### src/rtl/fios_seq_pkg.sv
// Shared types and constants for the FIOS Montgomery PE sequencer.
// Holds the state enum, DSP OPMODE words, PE mux select codes and the latency helper.
package fios_seq_pkg;

   typedef enum logic [3:0] {
      S_IDLE,
      S_LOAD,
      S_AB0,
      S_WAIT_T,
      S_MUL_M,
      S_WAIT_M,
      S_MP0,
      S_AB_J,
      S_MP_J,
      S_DRAIN,
      S_DONE
   } seq_state_t;

   localparam logic [6:0] OP_ZERO  = 7'b000_00_00;
   localparam logic [6:0] OP_MUL   = 7'b000_01_01;
   localparam logic [6:0] OP_MAC_C = 7'b011_01_01;
   localparam logic [6:0] OP_MAC_P = 7'b010_01_01;

   localparam logic [1:0] MUXA_AREG = 2'd0;
   localparam logic [1:0] MUXA_RES  = 2'd1;
   localparam logic [1:0] MUXA_MREG = 2'd2;
   localparam logic [1:0] MUXA_ZERO = 2'd3;

   localparam logic [1:0] MUXB_B    = 2'd0;
   localparam logic [1:0] MUXB_P0   = 2'd1;
   localparam logic [1:0] MUXB_P    = 2'd2;
   localparam logic [1:0] MUXB_ZERO = 2'd3;

   localparam logic [1:0] MUXC_CI   = 2'd0;
   localparam logic [1:0] MUXC_RESD = 2'd1;

   // Cycles from a product being presented to the DSP until its result is on RES.
   function automatic int unsigned LAT(input int unsigned abreg, input int unsigned mreg);
      return 1 + abreg + mreg;
   endfunction

endpackage

### src/rtl/delay_line.sv
// Fixed-length register delay line with asynchronous reset.
// Output equals the input sampled DELAY clock edges earlier.
module delay_line #(
   parameter int unsigned WIDTH = 1,
   parameter int unsigned DELAY = 1
) (
   input  logic             clock_i,
   input  logic             reset_i,
   input  logic [WIDTH-1:0] d_i,
   output logic [WIDTH-1:0] q_o
);

   logic [WIDTH-1:0] pipe [DELAY];

   always_ff @(posedge clock_i or posedge reset_i) begin
      if (reset_i) begin
         for (int unsigned k = 0; k < DELAY; k++) begin
            pipe[k] <= '0;
         end
      end else begin
         pipe[0] <= d_i;
         for (int unsigned k = 1; k < DELAY; k++) begin
            pipe[k] <= pipe[k-1];
         end
      end
   end

   assign q_o = pipe[DELAY-1];

endmodule

### src/rtl/fios_pe_seq.sv
// Control sequencer for one FIOS Montgomery PE built on a single DSP slice.
// Per outer word a_i it issues a_i*B + t, m = t0*p'0, then m*P, and flags final result words.
module fios_pe_seq
   import fios_seq_pkg::*;
#(
   parameter int unsigned NWORDS = 4,
   parameter int unsigned ABREG  = 1,
   parameter int unsigned MREG   = 1,
   parameter int unsigned CREG   = 1,
   localparam int unsigned IW    = $clog2(NWORDS)
) (
   input  logic          clock_i,
   input  logic          reset_i,
   input  logic          start_i,
   output logic          busy_o,
   output logic          done_o,
   output logic [IW-1:0] a_idx_o,
   output logic [IW-1:0] b_idx_o,
   output logic          a_reg_en_o,
   output logic          m_reg_en_o,
   output logic [1:0]    mux_A_sel_o,
   output logic [1:0]    mux_B_sel_o,
   output logic [1:0]    mux_C_sel_o,
   output logic          CREG_en_o,
   output logic [6:0]    OPMODE_o,
   output logic          RES_delay_en_o,
   output logic          res_valid_o,
   output logic [IW-1:0] res_idx_o
);

   localparam int unsigned LAT_C = LAT(ABREG, MREG);
   localparam int unsigned WW    = (LAT_C > 1) ? $clog2(LAT_C) : 1;
   localparam logic [WW-1:0] W_T = WW'((LAT_C >= 2) ? LAT_C - 2 : 0);
   localparam logic [WW-1:0] W_M = WW'(LAT_C - 1);
   localparam logic [IW-1:0] LAST = IW'(NWORDS - 1);

   seq_state_t    state, state_n;
   logic [IW-1:0] i_q, i_n;
   logic [IW-1:0] j_q, j_n;
   logic [WW-1:0] w_q, w_n;
   logic [IW:0]   dl_d, dl_q;

   always_comb begin
      state_n = state;
      i_n     = i_q;
      j_n     = j_q;
      w_n     = w_q;
      case (state)
         S_IDLE: begin
            if (start_i) begin
               state_n = S_LOAD;
               i_n     = '0;
               j_n     = '0;
            end
         end
         S_LOAD: state_n = S_AB0;
         S_AB0: begin
            // With LAT==1 there is no wait between the a*B issue and reading t back.
            if (LAT_C > 1) begin
               state_n = S_WAIT_T;
               w_n     = W_T;
            end else begin
               state_n = S_MUL_M;
            end
         end
         S_WAIT_T: begin
            if (w_q == '0) state_n = S_MUL_M;
            else           w_n     = w_q - 1'b1;
         end
         S_MUL_M: begin
            state_n = S_WAIT_M;
            w_n     = W_M;
         end
         S_WAIT_M: begin
            if (w_q == '0) state_n = S_MP0;
            else           w_n     = w_q - 1'b1;
         end
         S_MP0: begin
            state_n = S_AB_J;
            j_n     = IW'(1);
         end
         S_AB_J: state_n = S_MP_J;
         S_MP_J: begin
            if (j_q == LAST) begin
               j_n = '0;
               if (i_q == LAST) begin
                  state_n = S_DRAIN;
                  w_n     = W_M;
               end else begin
                  i_n     = i_q + 1'b1;
                  state_n = S_LOAD;
               end
            end else begin
               j_n     = j_q + 1'b1;
               state_n = S_AB_J;
            end
         end
         S_DRAIN: begin
            if (w_q == '0) state_n = S_DONE;
            else           w_n     = w_q - 1'b1;
         end
         S_DONE: begin
            state_n = S_IDLE;
            i_n     = '0;
         end
         default: state_n = S_IDLE;
      endcase
   end

   // Result flags enter the delay line on the edge that issues MP_J (word j-1)
   // and on the edge entering DRAIN (top word NWORDS-1), last outer iteration only.
   always_comb begin
      dl_d = '0;
      if (state_n == S_MP_J && i_n == LAST) begin
         dl_d = {1'b1, j_n - 1'b1};
      end else if (state_n == S_DRAIN && state == S_MP_J) begin
         dl_d = {1'b1, LAST};
      end
   end

   always_ff @(posedge clock_i or posedge reset_i) begin
      if (reset_i) begin
         state          <= S_IDLE;
         i_q            <= '0;
         j_q            <= '0;
         w_q            <= '0;
         busy_o         <= 1'b0;
         done_o         <= 1'b0;
         a_idx_o        <= '0;
         b_idx_o        <= '0;
         a_reg_en_o     <= 1'b0;
         m_reg_en_o     <= 1'b0;
         mux_A_sel_o    <= MUXA_ZERO;
         mux_B_sel_o    <= MUXB_ZERO;
         mux_C_sel_o    <= MUXC_CI;
         CREG_en_o      <= 1'b0;
         OPMODE_o       <= OP_ZERO;
         RES_delay_en_o <= 1'b0;
      end else begin
         state          <= state_n;
         i_q            <= i_n;
         j_q            <= j_n;
         w_q            <= w_n;
         busy_o         <= (state_n != S_IDLE) && (state_n != S_DONE);
         done_o         <= (state_n == S_DONE);
         a_idx_o        <= i_n;
         b_idx_o        <= j_n;
         a_reg_en_o     <= (state_n == S_LOAD);
         m_reg_en_o     <= (state_n == S_WAIT_M) && (w_n == '0);
         CREG_en_o      <= (state_n == S_AB0) && (CREG != 0);
         RES_delay_en_o <= (state_n == S_MUL_M);
         mux_A_sel_o    <= MUXA_ZERO;
         mux_B_sel_o    <= MUXB_ZERO;
         mux_C_sel_o    <= MUXC_CI;
         OPMODE_o       <= OP_ZERO;
         case (state_n)
            S_AB0: begin
               mux_A_sel_o <= MUXA_AREG;
               mux_B_sel_o <= MUXB_B;
               OPMODE_o    <= OP_MAC_C;
            end
            S_MUL_M: begin
               mux_A_sel_o <= MUXA_RES;
               mux_B_sel_o <= MUXB_P0;
               OPMODE_o    <= OP_MUL;
            end
            S_MP0, S_MP_J: begin
               mux_A_sel_o <= MUXA_MREG;
               mux_B_sel_o <= MUXB_P;
               mux_C_sel_o <= MUXC_RESD;
               OPMODE_o    <= OP_MAC_C;
            end
            S_AB_J: begin
               mux_A_sel_o <= MUXA_AREG;
               mux_B_sel_o <= MUXB_B;
               OPMODE_o    <= OP_MAC_P;
            end
            default: ;
         endcase
      end
   end

   delay_line #(
      .WIDTH (IW + 1),
      .DELAY (LAT_C + 1)
   ) u_res_dly (
      .clock_i (clock_i),
      .reset_i (reset_i),
      .d_i     (dl_d),
      .q_o     (dl_q)
   );

   assign res_valid_o = dl_q[IW];
   assign res_idx_o   = dl_q[IW-1:0];

endmodule

### config.mk
export PLATFORM = asap7
export DESIGN_NAME = fios_pe_seq
export DESIGN_NICKNAME = d
export VERILOG_FILES = /design/src/rtl/fios_seq_pkg.sv /design/src/rtl/delay_line.sv /design/src/rtl/fios_pe_seq.sv
export SDC_FILE = /design/constraint.sdc
export NUM_CORES = 1
export LEC_CHECK = 0
export BUFFER_PORTS_ARGS = -buffer_cell BUFx2_ASAP7_75t_R
export CAP_MARGIN = 10
export CORE_AREA = 1 1 10.6 7.9
export CORNER = WC
export DETAILED_ROUTE_END_ITERATION = 8
export DIE_AREA = 0 0 11.6 8.9
export PLACE_DENSITY = 0.63
export SYNTH_ARGS = -nofsm -noshare
export SYNTH_HDL_FRONTEND = slang
export SYNTH_HIERARCHICAL = 1
export SYNTH_MINIMUM_KEEP_SIZE = 0
export SYNTH_SLANG_ARGS = --single-unit
### constraint.sdc
# times in ps, capacitances in fF
create_clock -name clock_i -period 1080 [get_ports clock_i]
set_clock_uncertainty 20 [all_clocks]
set_input_delay 162 -clock clock_i [delete_from_list [all_inputs] [get_ports clock_i]]
set_output_delay 162 -clock clock_i [all_outputs]
set_load 5 [all_outputs]
Word level (Yosys, flattened, before mapping). Index checks and enable logic that the tools add are counted.

Register bits after elaboration: 39. Output and inout port bits: 26. Logic and storage cells: 79.

$add $sub $neg: 4. Equality and inequality tests: 23. Muxes and demuxes: 23. Reduce and logical (&&, ||, !) cells: 12.

Operators with widths (number): case mux 4 bit (10 select lines) (1); == test 4 x 3 -> 1 bit (second input constant) (8); == test 4 bit (second input constant) (6); 2-to-1 mux 4 bit (6); case mux 2 bit (3 select lines) (3); case mux 6 bit (3 select lines) (1); 2-to-1 mux 2 bit (8); == test 4 x 2 -> 1 bit (second input constant) (3); == test 4 x 1 -> 1 bit (second input constant) (2); case mux 2 bit (4 select lines) (1); == test 2 bit (second input constant) (3); 2-to-1 mux 3 bit (2); OR reduction 3 bit (2); adder 2 x 1 -> 2 bit (second input constant) (2); logical AND 1 bit (4); logical NOT 2 bit (2); logical NOT 4 bit (1); != test 4 bit (second input constant) (1); nonzero test 4 bit (1); OR reduction 2 bit (2); subtractor 2 x 1 -> 2 bit (second input constant) (2); 2-to-1 mux 1 bit (1).

Longest topological paths before layout. Gate-level depths: netlist of run 1.

Word-level depth: 8. Depth in mapped cells: 8.

By module. Netlist of run 1, hierarchy kept.

By module, submodules not included: fios_pe_seq (instances 1, cells an instance 157, area an instance 20.981 um^2, sequential area each 8.340 um^2); delay_line (instances 1, cells an instance 29, area an instance 5.759 um^2, sequential area each 4.549 um^2).

Worst setup path after synthesis of run 1. Ideal clock, no wire load.

Path kind: reg-to-reg. From: reg state[2]. To: reg m_reg_en_o. Library setup time: 36.0 ps. Arrival: 378.5 ps. Data required time: 1024.0 ps. Path slack: 645.5 ps. Stages on the path, launching flop included: 7. Path buffers: 1. Clock period less this slack: 434.5 ps. Cell sequence: DFFASRHQNx1 > BUFx6f > NAND2x2 > OR3x2 > OR3x2 > NAND3x2 > AND4x2.

Cells in the longest elaborated chain, start to end: 5.

Ends and longest elaborated chain: from (decl) (line fios_pe_seq.sv:37) `seq_state_t state, state_n;`; from (signal assigned) (line fios_pe_seq.sv:140) `state <= state_n;`; == test 4 bit, or another cell as far along (line fios_pe_seq.sv:48) `case (state)`; OR reduction 3 bit (no source line); case mux 2 bit (4 select lines) (line fios_pe_seq.sv:48); logical NOT 2 bit (line fios_pe_seq.sv:149) `m_reg_en_o <= (state_n == S_WAIT_M) && (w_n == '0);`; logical AND 1 bit * (line fios_pe_seq.sv:149); to (signal assigned) (line fios_pe_seq.sv:149); to (decl) (line fios_pe_seq.sv:20) `output logic m_reg_en_o,`.

Every way passes the cells marked *; elsewhere a longest branch is shown, timed or not.

Worst setup path in the final report of run 1.
From: reg state[0]. To: reg m_reg_en_o.

The elaborated chain is that of the path after synthesis.

==> reports/qor.yml, run 1 <==
outcome:
  outcome: "finished, final reports clean"
power:
  powerDensity_mw_per_mm2: 4326
  peakVddDrop_mv: 1.364
  power_leakage_nw: 278.1
yosys:
  seq_area_frac_synth_pct: 48.20
  yosysUniqueCellTypes: 41
  ys_warn_count: 33
  ys_async_sr_fraction_pct: 100.0
  ys_ff_latch: 34
  synthCells: 186
  syn_area_um2: 26.74
  synth_flop_cell: "DFFASRHQNx1"
  syn_avg_cell_area_um2: 0.1438
clock_network:
  clk_pin_slew_ps: 51
  hold_buffers: 0
  cts_tree: "built"
  max-clock-path-buffers: 2
  cts_root_buf: "BUFx2"
  ctsResizeCount: 0
  cts_setup_buffers: 0
  cts_max_level: 2
  cts_buffers: 5
  cts.sinks: 34
  clock_latency_ps: 77
global_route:
  grt_pass1_wl_um: 666
  grt_max_degree: 23
  grt_overflow: 0
  grt_usage_pct: 5.060
  grt_pass1_vias: 1459
worst_setup_path:
  path_buf_inv: 1
  path_cells: "INVx1, AND5x1, OR3x1, AND5x1, AND4x2"
  r2r_slack_ps: 538
  worstPathRequired_ps: 1111
  cp.arrival_ps: 573
  start_kind: "flip-flop"
  endpoint_kind: "flip-flop"
  path_common_cell: "AND5x1"
  critPathMaxFanout: 18
  max_stage_delay_ps: 189
  cp_top_family: "simple AND/OR/NAND/NOR gates"
  critical_path_class: "reg2reg"
  cpMaxStageDelayCell: "DFFASRHQNx1"
floorplanning:
  die_h_um: 8.900
  die_area_um2: 103.2
  die_x_um: 11.60
  core_area_um2: 64.52
  initial_core_util_pct: 41.45
  ioPinCount: 29
  row_count: 25
drt:
  dr_total_vias: 1650
  avgRoutedWirePerCell_um: 1.441
  first_pass_iters: 5
  routed_wl_um: 402
  routed_via_density: 5.914
  drc: 0
  initialDrtViolationCount: 57
  drtAntennaViolNets: 0
placed_design:
  dp_hpwl_um: 297.4
  portBuffers: 24
  dp.cells: 271
  gp_congestion: 0.5134
  preCtsSetupSlack_ps: 551.0
  placed_area_um2: 29.23
sta:
  period_needed_ps: 542.0
  final_hold_viol_count: 0
  setup_tns_ps: 0
  setup_ws_ps: 538.0
  finalCritPeriodShare_pct: 50.19
  setup_viol: 0
  fmax_mhz: 1845
  rsz0062_at_grt: "false"
  relSlewSlack_pct: 24.50
  slew_violations: 0
  tightest_slew_ps: 241.6
layout:
  final_cell_count_no_fill: 279
  layout.cells.most_common_list: "DFFASRHQNx1, TIEHIx1, BUFx2"
  final_area_um2: 30.06
  antenna_cells: 0
  utilization_pct: 46.60
  drive_gt1_share_pct: 33.62
  syn_to_final_growth_pct: 12.43
  final_nets: 231
job:
  cap_violations: 0
min_path:
  min_path_type: "reg2reg"
==> cell families after synthesis <==
family	share of synthesized area, %
XOR/XNOR	0.5998
buffers and inverters	16.74
AND/OR/NAND/NOR	20.23
other	0.4907
flip-flops	48.20
AO/OA/AOI/OAI	13.74
==> sequential cells by signal, indices dropped and copies added, names as in the netlist, 2 cells and up <==
register        count
OPMODE_o            3
i_q                 2
j_q                 2
mux_B_sel_o         2
state               4
u_res_dly/pipe      9
u_res_dly/q_o       3
w_q                 2
==> area by class of cell <==
cell class | instances | area (um2)
fill | 352 | 34.45
sequential | 34 | 12.89
multi-input combinational | 84 | 9.244
inverter | 40 | 2.158
timing repair buffer | 25 | 1.823
tie | 38 | 1.662
tap | 50 | 1.458
clock buffer | 7 | 0.7436
clock inverter | 1 | 0.08748
==> final timing paths <==
path,startpoint,to,cells past startpoint
worst max-delay path,state[0],m_reg_en_o,5
worst min-delay path,u_res_dly/pipe[7],u_res_dly/pipe[4],1
worst max register to register,state[0],m_reg_en_o,5
worst min register to register,u_res_dly/pipe[7],u_res_dly/pipe[4],1
max in group asynchronous,reset_i,mux_B_sel_o[1],3
min in group asynchronous,reset_i,u_res_dly/pipe[10],2
==> layer usage <==
layer	wire, um	share of wire (%)	track usage, %
M6	0	0	0
M7	0	0	0
M4	57	14	2.982
M2	167	42	11.88
M3	166	41	8.658
M5	10	2.5	1.412
==> cell usage after synthesis, types with 3 or more instances <==
cell / count / area [um2]
AND3x1: 4 / 0.3499
NOR2x1: 4 / 0.3499
BUFx3: 4 / 0.3499
INVx3: 13 / 0.9477
BUFx6f: 6 / 0.8748
INVx1: 25 / 1.094
AND2x2: 7 / 0.6124
OA211x2: 5 / 0.5832
OR3x1: 10 / 0.8748
OAI21x1: 5 / 0.5832
NAND2x1: 7 / 0.6124
AO21x1: 4 / 0.3499
BUFx2: 15 / 1.094
OA21x2: 4 / 0.4082
AND5x1: 3 / 0.3499
DFFASRHQNx1: 34 / 12.89
==> power by group <==
| part | switching, mW | total [mW] | internal, mW |
|---|---|---|---|
| clock network | 0.00984 | 0.0194 | 0.00954 |
| registers | 0.0106 | 0.0426 | 0.0320 |
| logic | 0.0386 | 0.0680 | 0.0292 |
| total | 0.0590 | 0.130 | 0.0708 |
==> per-stage QoR <==
stage               power, mW  hold WS, ps
floorplan              0.1109        54.25
global placement       0.1115        54.31
detailed placement     0.1113        54.57
CTS                    0.1306        47.93
global route           0.1357        48.52
finish                 0.1300        49.53
No activity file was read; power rests on OpenSTA's default activity.
==> run 2, diff against run 1 <==
Clock period 1080 ps to 520 ps, I/O delays scaled along.
==> reports/qor.yml, run 2 (synthesized netlist as in run 1, its figures left out) <==
outcome:
  outcome: "finished, final reports clean"
worst_setup_path:
  path_common_cell: "OR3x1"
  path_cells: "INVx1, OA211x2, OR3x1, OR3x1, NOR2x1"
  worstReg2RegEnd: "a_reg_en_o"
  startpoint: "state[2]"
  worstPathRequired_ps: 554
  max_stage_delay_ps: 146
  cp.arrival_ps: 507
  endpoint_kind: "flip-flop"
  reg2regPathDepth: 5
  cpMaxStageDelayCell: "DFFASRHQNx1"
  critPathMaxFanout: 8
  r2r_start: "state[2]"
  r2r_slack_ps: 47
  start_kind: "flip-flop"
  critical_path_class: "reg2reg"
power:
  power_mw: 0.2672
  power_leakage_nw: 281.7
  peakVddDrop_mv: 2.670
  powerDensity_mw_per_mm2: 8799
layout:
  top_regs: "u_res_dly/pipe x9, state x4"
  drive_gt1_share_pct: 35.32
  final_area_um2: 30.37
  largest_reg_flops: 9
  final_nets: 237
  layout.cells.most_common_list: "BUFx2, DFFASRHQNx1, TIEHIx1"
  fillers: 350
  syn_to_final_growth_pct: 13.58
  antenna_cells: 0
  regMostFlops: "u_res_dly/pipe"
  layout_commonest_cell: "BUFx2"
placed_design:
  gp_congestion: 0.5211
  placed_area_um2: 29.61
  portBuffers: 24
  dp_hpwl_um: 328.2
drt:
  drtAntennaViolNets: 0
  routed_via_density: 5.754
  avgRoutedWirePerCell_um: 1.488
  initialDrtViolationCount: 20
  m2_length_um: 179
  routed_wl_um: 424
  m3WireLength_um: 185
  drc: 0
  wl_m4_um: 48
  first_pass_iters: 4
  dr_total_vias: 1640
global_route:
  grt_pass1_wl_um: 711
  grt_usage_pct: 5.445
  grt_overflow: 0
  grt_max_degree: 17
  grt_pass1_vias: 1501
sta:
  finalCritPeriodShare_pct: 90.93
  rsz0062_at_grt: "false"
  setup_viol: 0
  relSlewSlack_pct: 43.13
  slew_violations: 0
  tightest_slew_ps: 182.0
  period_needed_ps: 472.8
  fmax_mhz: 2115
  setup_tns_ps: 0
  final_hold_viol_count: 0
floorplanning:
  ioPinCount: 29
  row_count: 25
  die_area_um2: 103.2
  initial_core_util_pct: 41.45
  die_x_um: 11.60
  core_area_um2: 64.52
  die_h_um: 8.900
clock_network:
  cts.sinks: 34
  cts_root_buf: "BUFx2"
  clk_pin_slew_ps: 50
  cts_max_level: 2
  clock_latency_ps: 76
  cts_buffers: 5
  cts_tree: "built"
  max-clock-path-buffers: 2
min_path:
  min_path_type: "in2async"
job:
  cap_violations: 0
## run 2: worst max path at each step
| stage | slack (ps) | cells past startpoint | end |
|---|---|---|---|
| floorplan | 86 | 6 | m_reg_en_o |
| global placement | 60 | 5 | a_reg_en_o |
| detailed placement | 53 | 5 | a_reg_en_o |
| CTS | 52 | 5 | a_reg_en_o |
| global route | 31 | 5 | a_reg_en_o |
| finish | 47 | 5 | a_reg_en_o |
## run 2: repair_timing
item / in CTS / in global routing
resized for setup: 0 / 0
setup buffers: 0 / 0
hold buffers: 1 / 0
hold endpoints to repair: 12 / 0
## run 2: metal layers
layer / vias up / part of all wire, % / track usage (%)
M7: - / 0 / 0
M6: 0 / 0 / 0
M5: 0 / 2.4 / 1.620
M4: 17 / 11 / 2.517
M3: 89 / 44 / 9.369
M2: 894 / 42 / 13.28
M1: 640 / - / -
## run 2: power by group
part	switching [mW]	internal, mW	total (mW)
Clock	0.0203	0.0141	0.0344
Sequential	0.0127	0.0664	0.0792
Combinational	0.0907	0.0628	0.154
Total	0.124	0.143	0.267
## run 2: critical path: cells and delay by family, from the launching register on
kind	cells	cell delay, ps
buf+inv	1	76
simple gates	3	122
compound gates	1	86
flops	1	146
## run 2: layout make-up
type                            instances  area [um2]  area share [%]
Sequential cell                        34       12.89           42.44
Multi-Input combinational cell         84       9.244           30.44
Timing Repair Buffer                   31       2.274           7.489
Inverter                               40       2.158           7.105
Tie cell                               38       1.662           5.473
Tap cell                               50       1.458           4.801
Clock buffer                            6      0.5395           1.776
Clock inverter                          2      0.1458          0.4801
## run 2: metrics by stage
| stage | util, % | instances | worst slack (ps) | hold WS [ps] |
|---|---|---|---|---|
| 2_1_floorplan | - | 221 | 85.50 | 42.34 |
| 3_3_place_gp | 45.90 | 276 | 60.24 | 54.31 |
| 3_5_place_dp | 45.90 | 276 | 52.84 | 54.57 |
| 4_1_cts | 47.07 | 285 | 51.90 | 10.06 |
| 5_1_grt | 47.07 | 285 | 31.16 | 6.083 |
| 6_report | 47.07 | 285 | 47.18 | 13.05 |
==> run 3, diff against run 2 <==
Settings changed: GPL_TIMING_DRIVEN from default to 0.
==> reports/qor.yml, run 3 (synthesized netlist as in run 1, its figures left out) <==
drt:
  drtAntennaViolNets: 0
  routed_via_density: 5.694
  drc: 0
  initialDrtViolationCount: 37
  first_pass_iters: 3
  routed_wl_um: 435
  dr_total_vias: 1748
  avgRoutedWirePerCell_um: 1.417
clock_network:
  cts_max_level: 2
  ctsResizeCount: 0
  cts_tree: "built"
  cts.sinks: 34
  cts_setup_buffers: 0
  cts_root_buf: "BUFx2"
  clk_pin_slew_ps: 50
  clock_latency_ps: 77
  max-clock-path-buffers: 2
  cts_buffers: 5
global_route:
  grt_overflow: 0
  grt_usage_pct: 5.508
  grt_max_degree: 23
  grt_pass1_vias: 1612
  grt_pass1_wl_um: 725
placed_design:
  gp_congestion: 0.4880
  portBuffers: 24
  dp_hpwl_um: 328.6
  preCtsSetupSlack_ps: 65.50
worst_setup_path:
  path_cells: "BUFx6f, NAND2x2, OR3x2, OR3x2, NAND3x2, AND4x2"
  start_kind: "flip-flop"
  cp.arrival_ps: 496
  cp.depth: 6
  critical_path_class: "reg2reg"
  worstPathRequired_ps: 551
  max_stage_delay_ps: 121
  reg2regPathDepth: 6
  path_common_cell: "OR3x2"
  cpMaxStageDelayCell: "DFFASRHQNx1"
  critPathMaxFanout: 10
  endpoint_kind: "flip-flop"
  cp_top_family: "simple AND/OR/NAND/NOR gates"
  path_buf_inv: 1
floorplanning:
  die_h_um: 8.900
  initial_core_util_pct: 41.45
  row_count: 25
  die_area_um2: 103.2
  core_area_um2: 64.52
  ioPinCount: 29
  die_x_um: 11.60
sta:
  setup_ws_ps: 55.59
  tightest_slew_ps: 99.08
  finalCritPeriodShare_pct: 89.31
  slew_violations: 0
  fmax_mhz: 2153
  final_hold_viol_count: 0
  rsz0062_at_grt: "false"
  setup_viol: 0
  setup_tns_ps: 0
  period_needed_ps: 464.4
  hold_ws_ps: 12.66
  relSlewSlack_pct: 69.04
layout:
  syn_to_final_growth_pct: 22.74
  final_nets: 259
  layout.cells.most_common_list: "BUFx2, DFFASRHQNx1, TIEHIx1"
  largest_reg_flops: 9
  utilization_pct: 50.87
  fillers: 372
  drive_gt1_share_pct: 40.86
  layout_commonest_cell: "BUFx2"
  regMostFlops: "u_res_dly/pipe"
  antenna_cells: 0
  top_regs: "u_res_dly/pipe x9, state x4"
power:
  powerDensity_mw_per_mm2: 9050
  peakVddDrop_mv: 3.444
  power_leakage_nw: 340.4
job:
  cap_violations: 0
outcome:
  outcome: "finished, final reports clean"
min_path:
  min_path_type: "in2async"
[run 3: cell count changes in the layout (fill, tap and decap cells not counted)]
cell,before,now
BUFx10,0,1
BUFx2,35,45
BUFx3,1,4
BUFx6f,0,9
INVx3,15,13
INVx4,0,1
[run 3: path summary, 6_finish.rpt]
| path | slack, ps | endpoint | startpoint |
|---|---|---|---|
| setup / recovery | 56 | m_reg_en_o | state[2] |
| hold / removal | 13 | u_res_dly/pipe[6] | reset_i |
| setup reg to reg | 56 | m_reg_en_o | state[2] |
| hold reg to reg | 49 | u_res_dly/pipe[7] | u_res_dly/pipe[10] |
| max in group asynchronous | 344 | mux_B_sel_o[0] | reset_i |
| min in group clock_i | 38 | i_q[1] | start_i |
[run 3: where the power goes]
group	total, mW	internal (mW)	switching, mW
Sequential	0.0744	0.0664	0.00795
Combinational	0.182	0.0815	0.101
Clock	0.0401	0.0198	0.0203
[run 3: area by class of cell]
cell class                      instances  area (um2)  share of cell area [%]
Buffer                                 25       2.318                   7.064
Sequential cell                        34       12.89                   39.27
Timing Repair Buffer                   28       2.260                   6.886
Multi-Input combinational cell         84       9.244                   28.17
Clock inverter                          1     0.08748                  0.2665
Tap cell                               50       1.458                   4.442
Inverter                               40       2.158                   6.575
Clock buffer                            7      0.7436                   2.266
Tie cell                               38       1.662                   5.064
[run 3: timing repair]
item                                    4_1_cts  5_1_grt
endpoints found under the setup margin        0        0
hold endpoints to repair                     12        0
hold buffers                                  1        0
[run 3: worst min-delay path, stage by stage]
cell   delay [ps]
BUFx2          23
BUFx2          30
INVx3          27
[run 3: metal layers]
| metal | share of wire (%) | track usage (%) | wire (um) | vias up |
|---|---|---|---|---|
| M3 | 44 | 9.864 | 192 | 93 |
| M5 | 2.8 | 1.744 | 12 | 0 |
| M2 | 42 | 12.93 | 182 | 956 |
| M6 | 0 | 0 | 0 | 0 |
| M1 | - | - | - | 684 |
| M7 | 0 | 0 | 0 | - |
| M4 | 11 | 2.517 | 48 | 15 |
[run 3: stage by stage]
stage / total power [mW] / cells / instance area [um2]
after detailed placement: 0.2574 / 295 / 31.48
after CTS: 0.2975 / 304 / 32.38
after floorplan: 0.2301 / 221 / 28.27
after global placement: 0.2566 / 295 / 31.48
after global routing: 0.3085 / 307 / 32.82
final: 0.2970 / 307 / 32.82
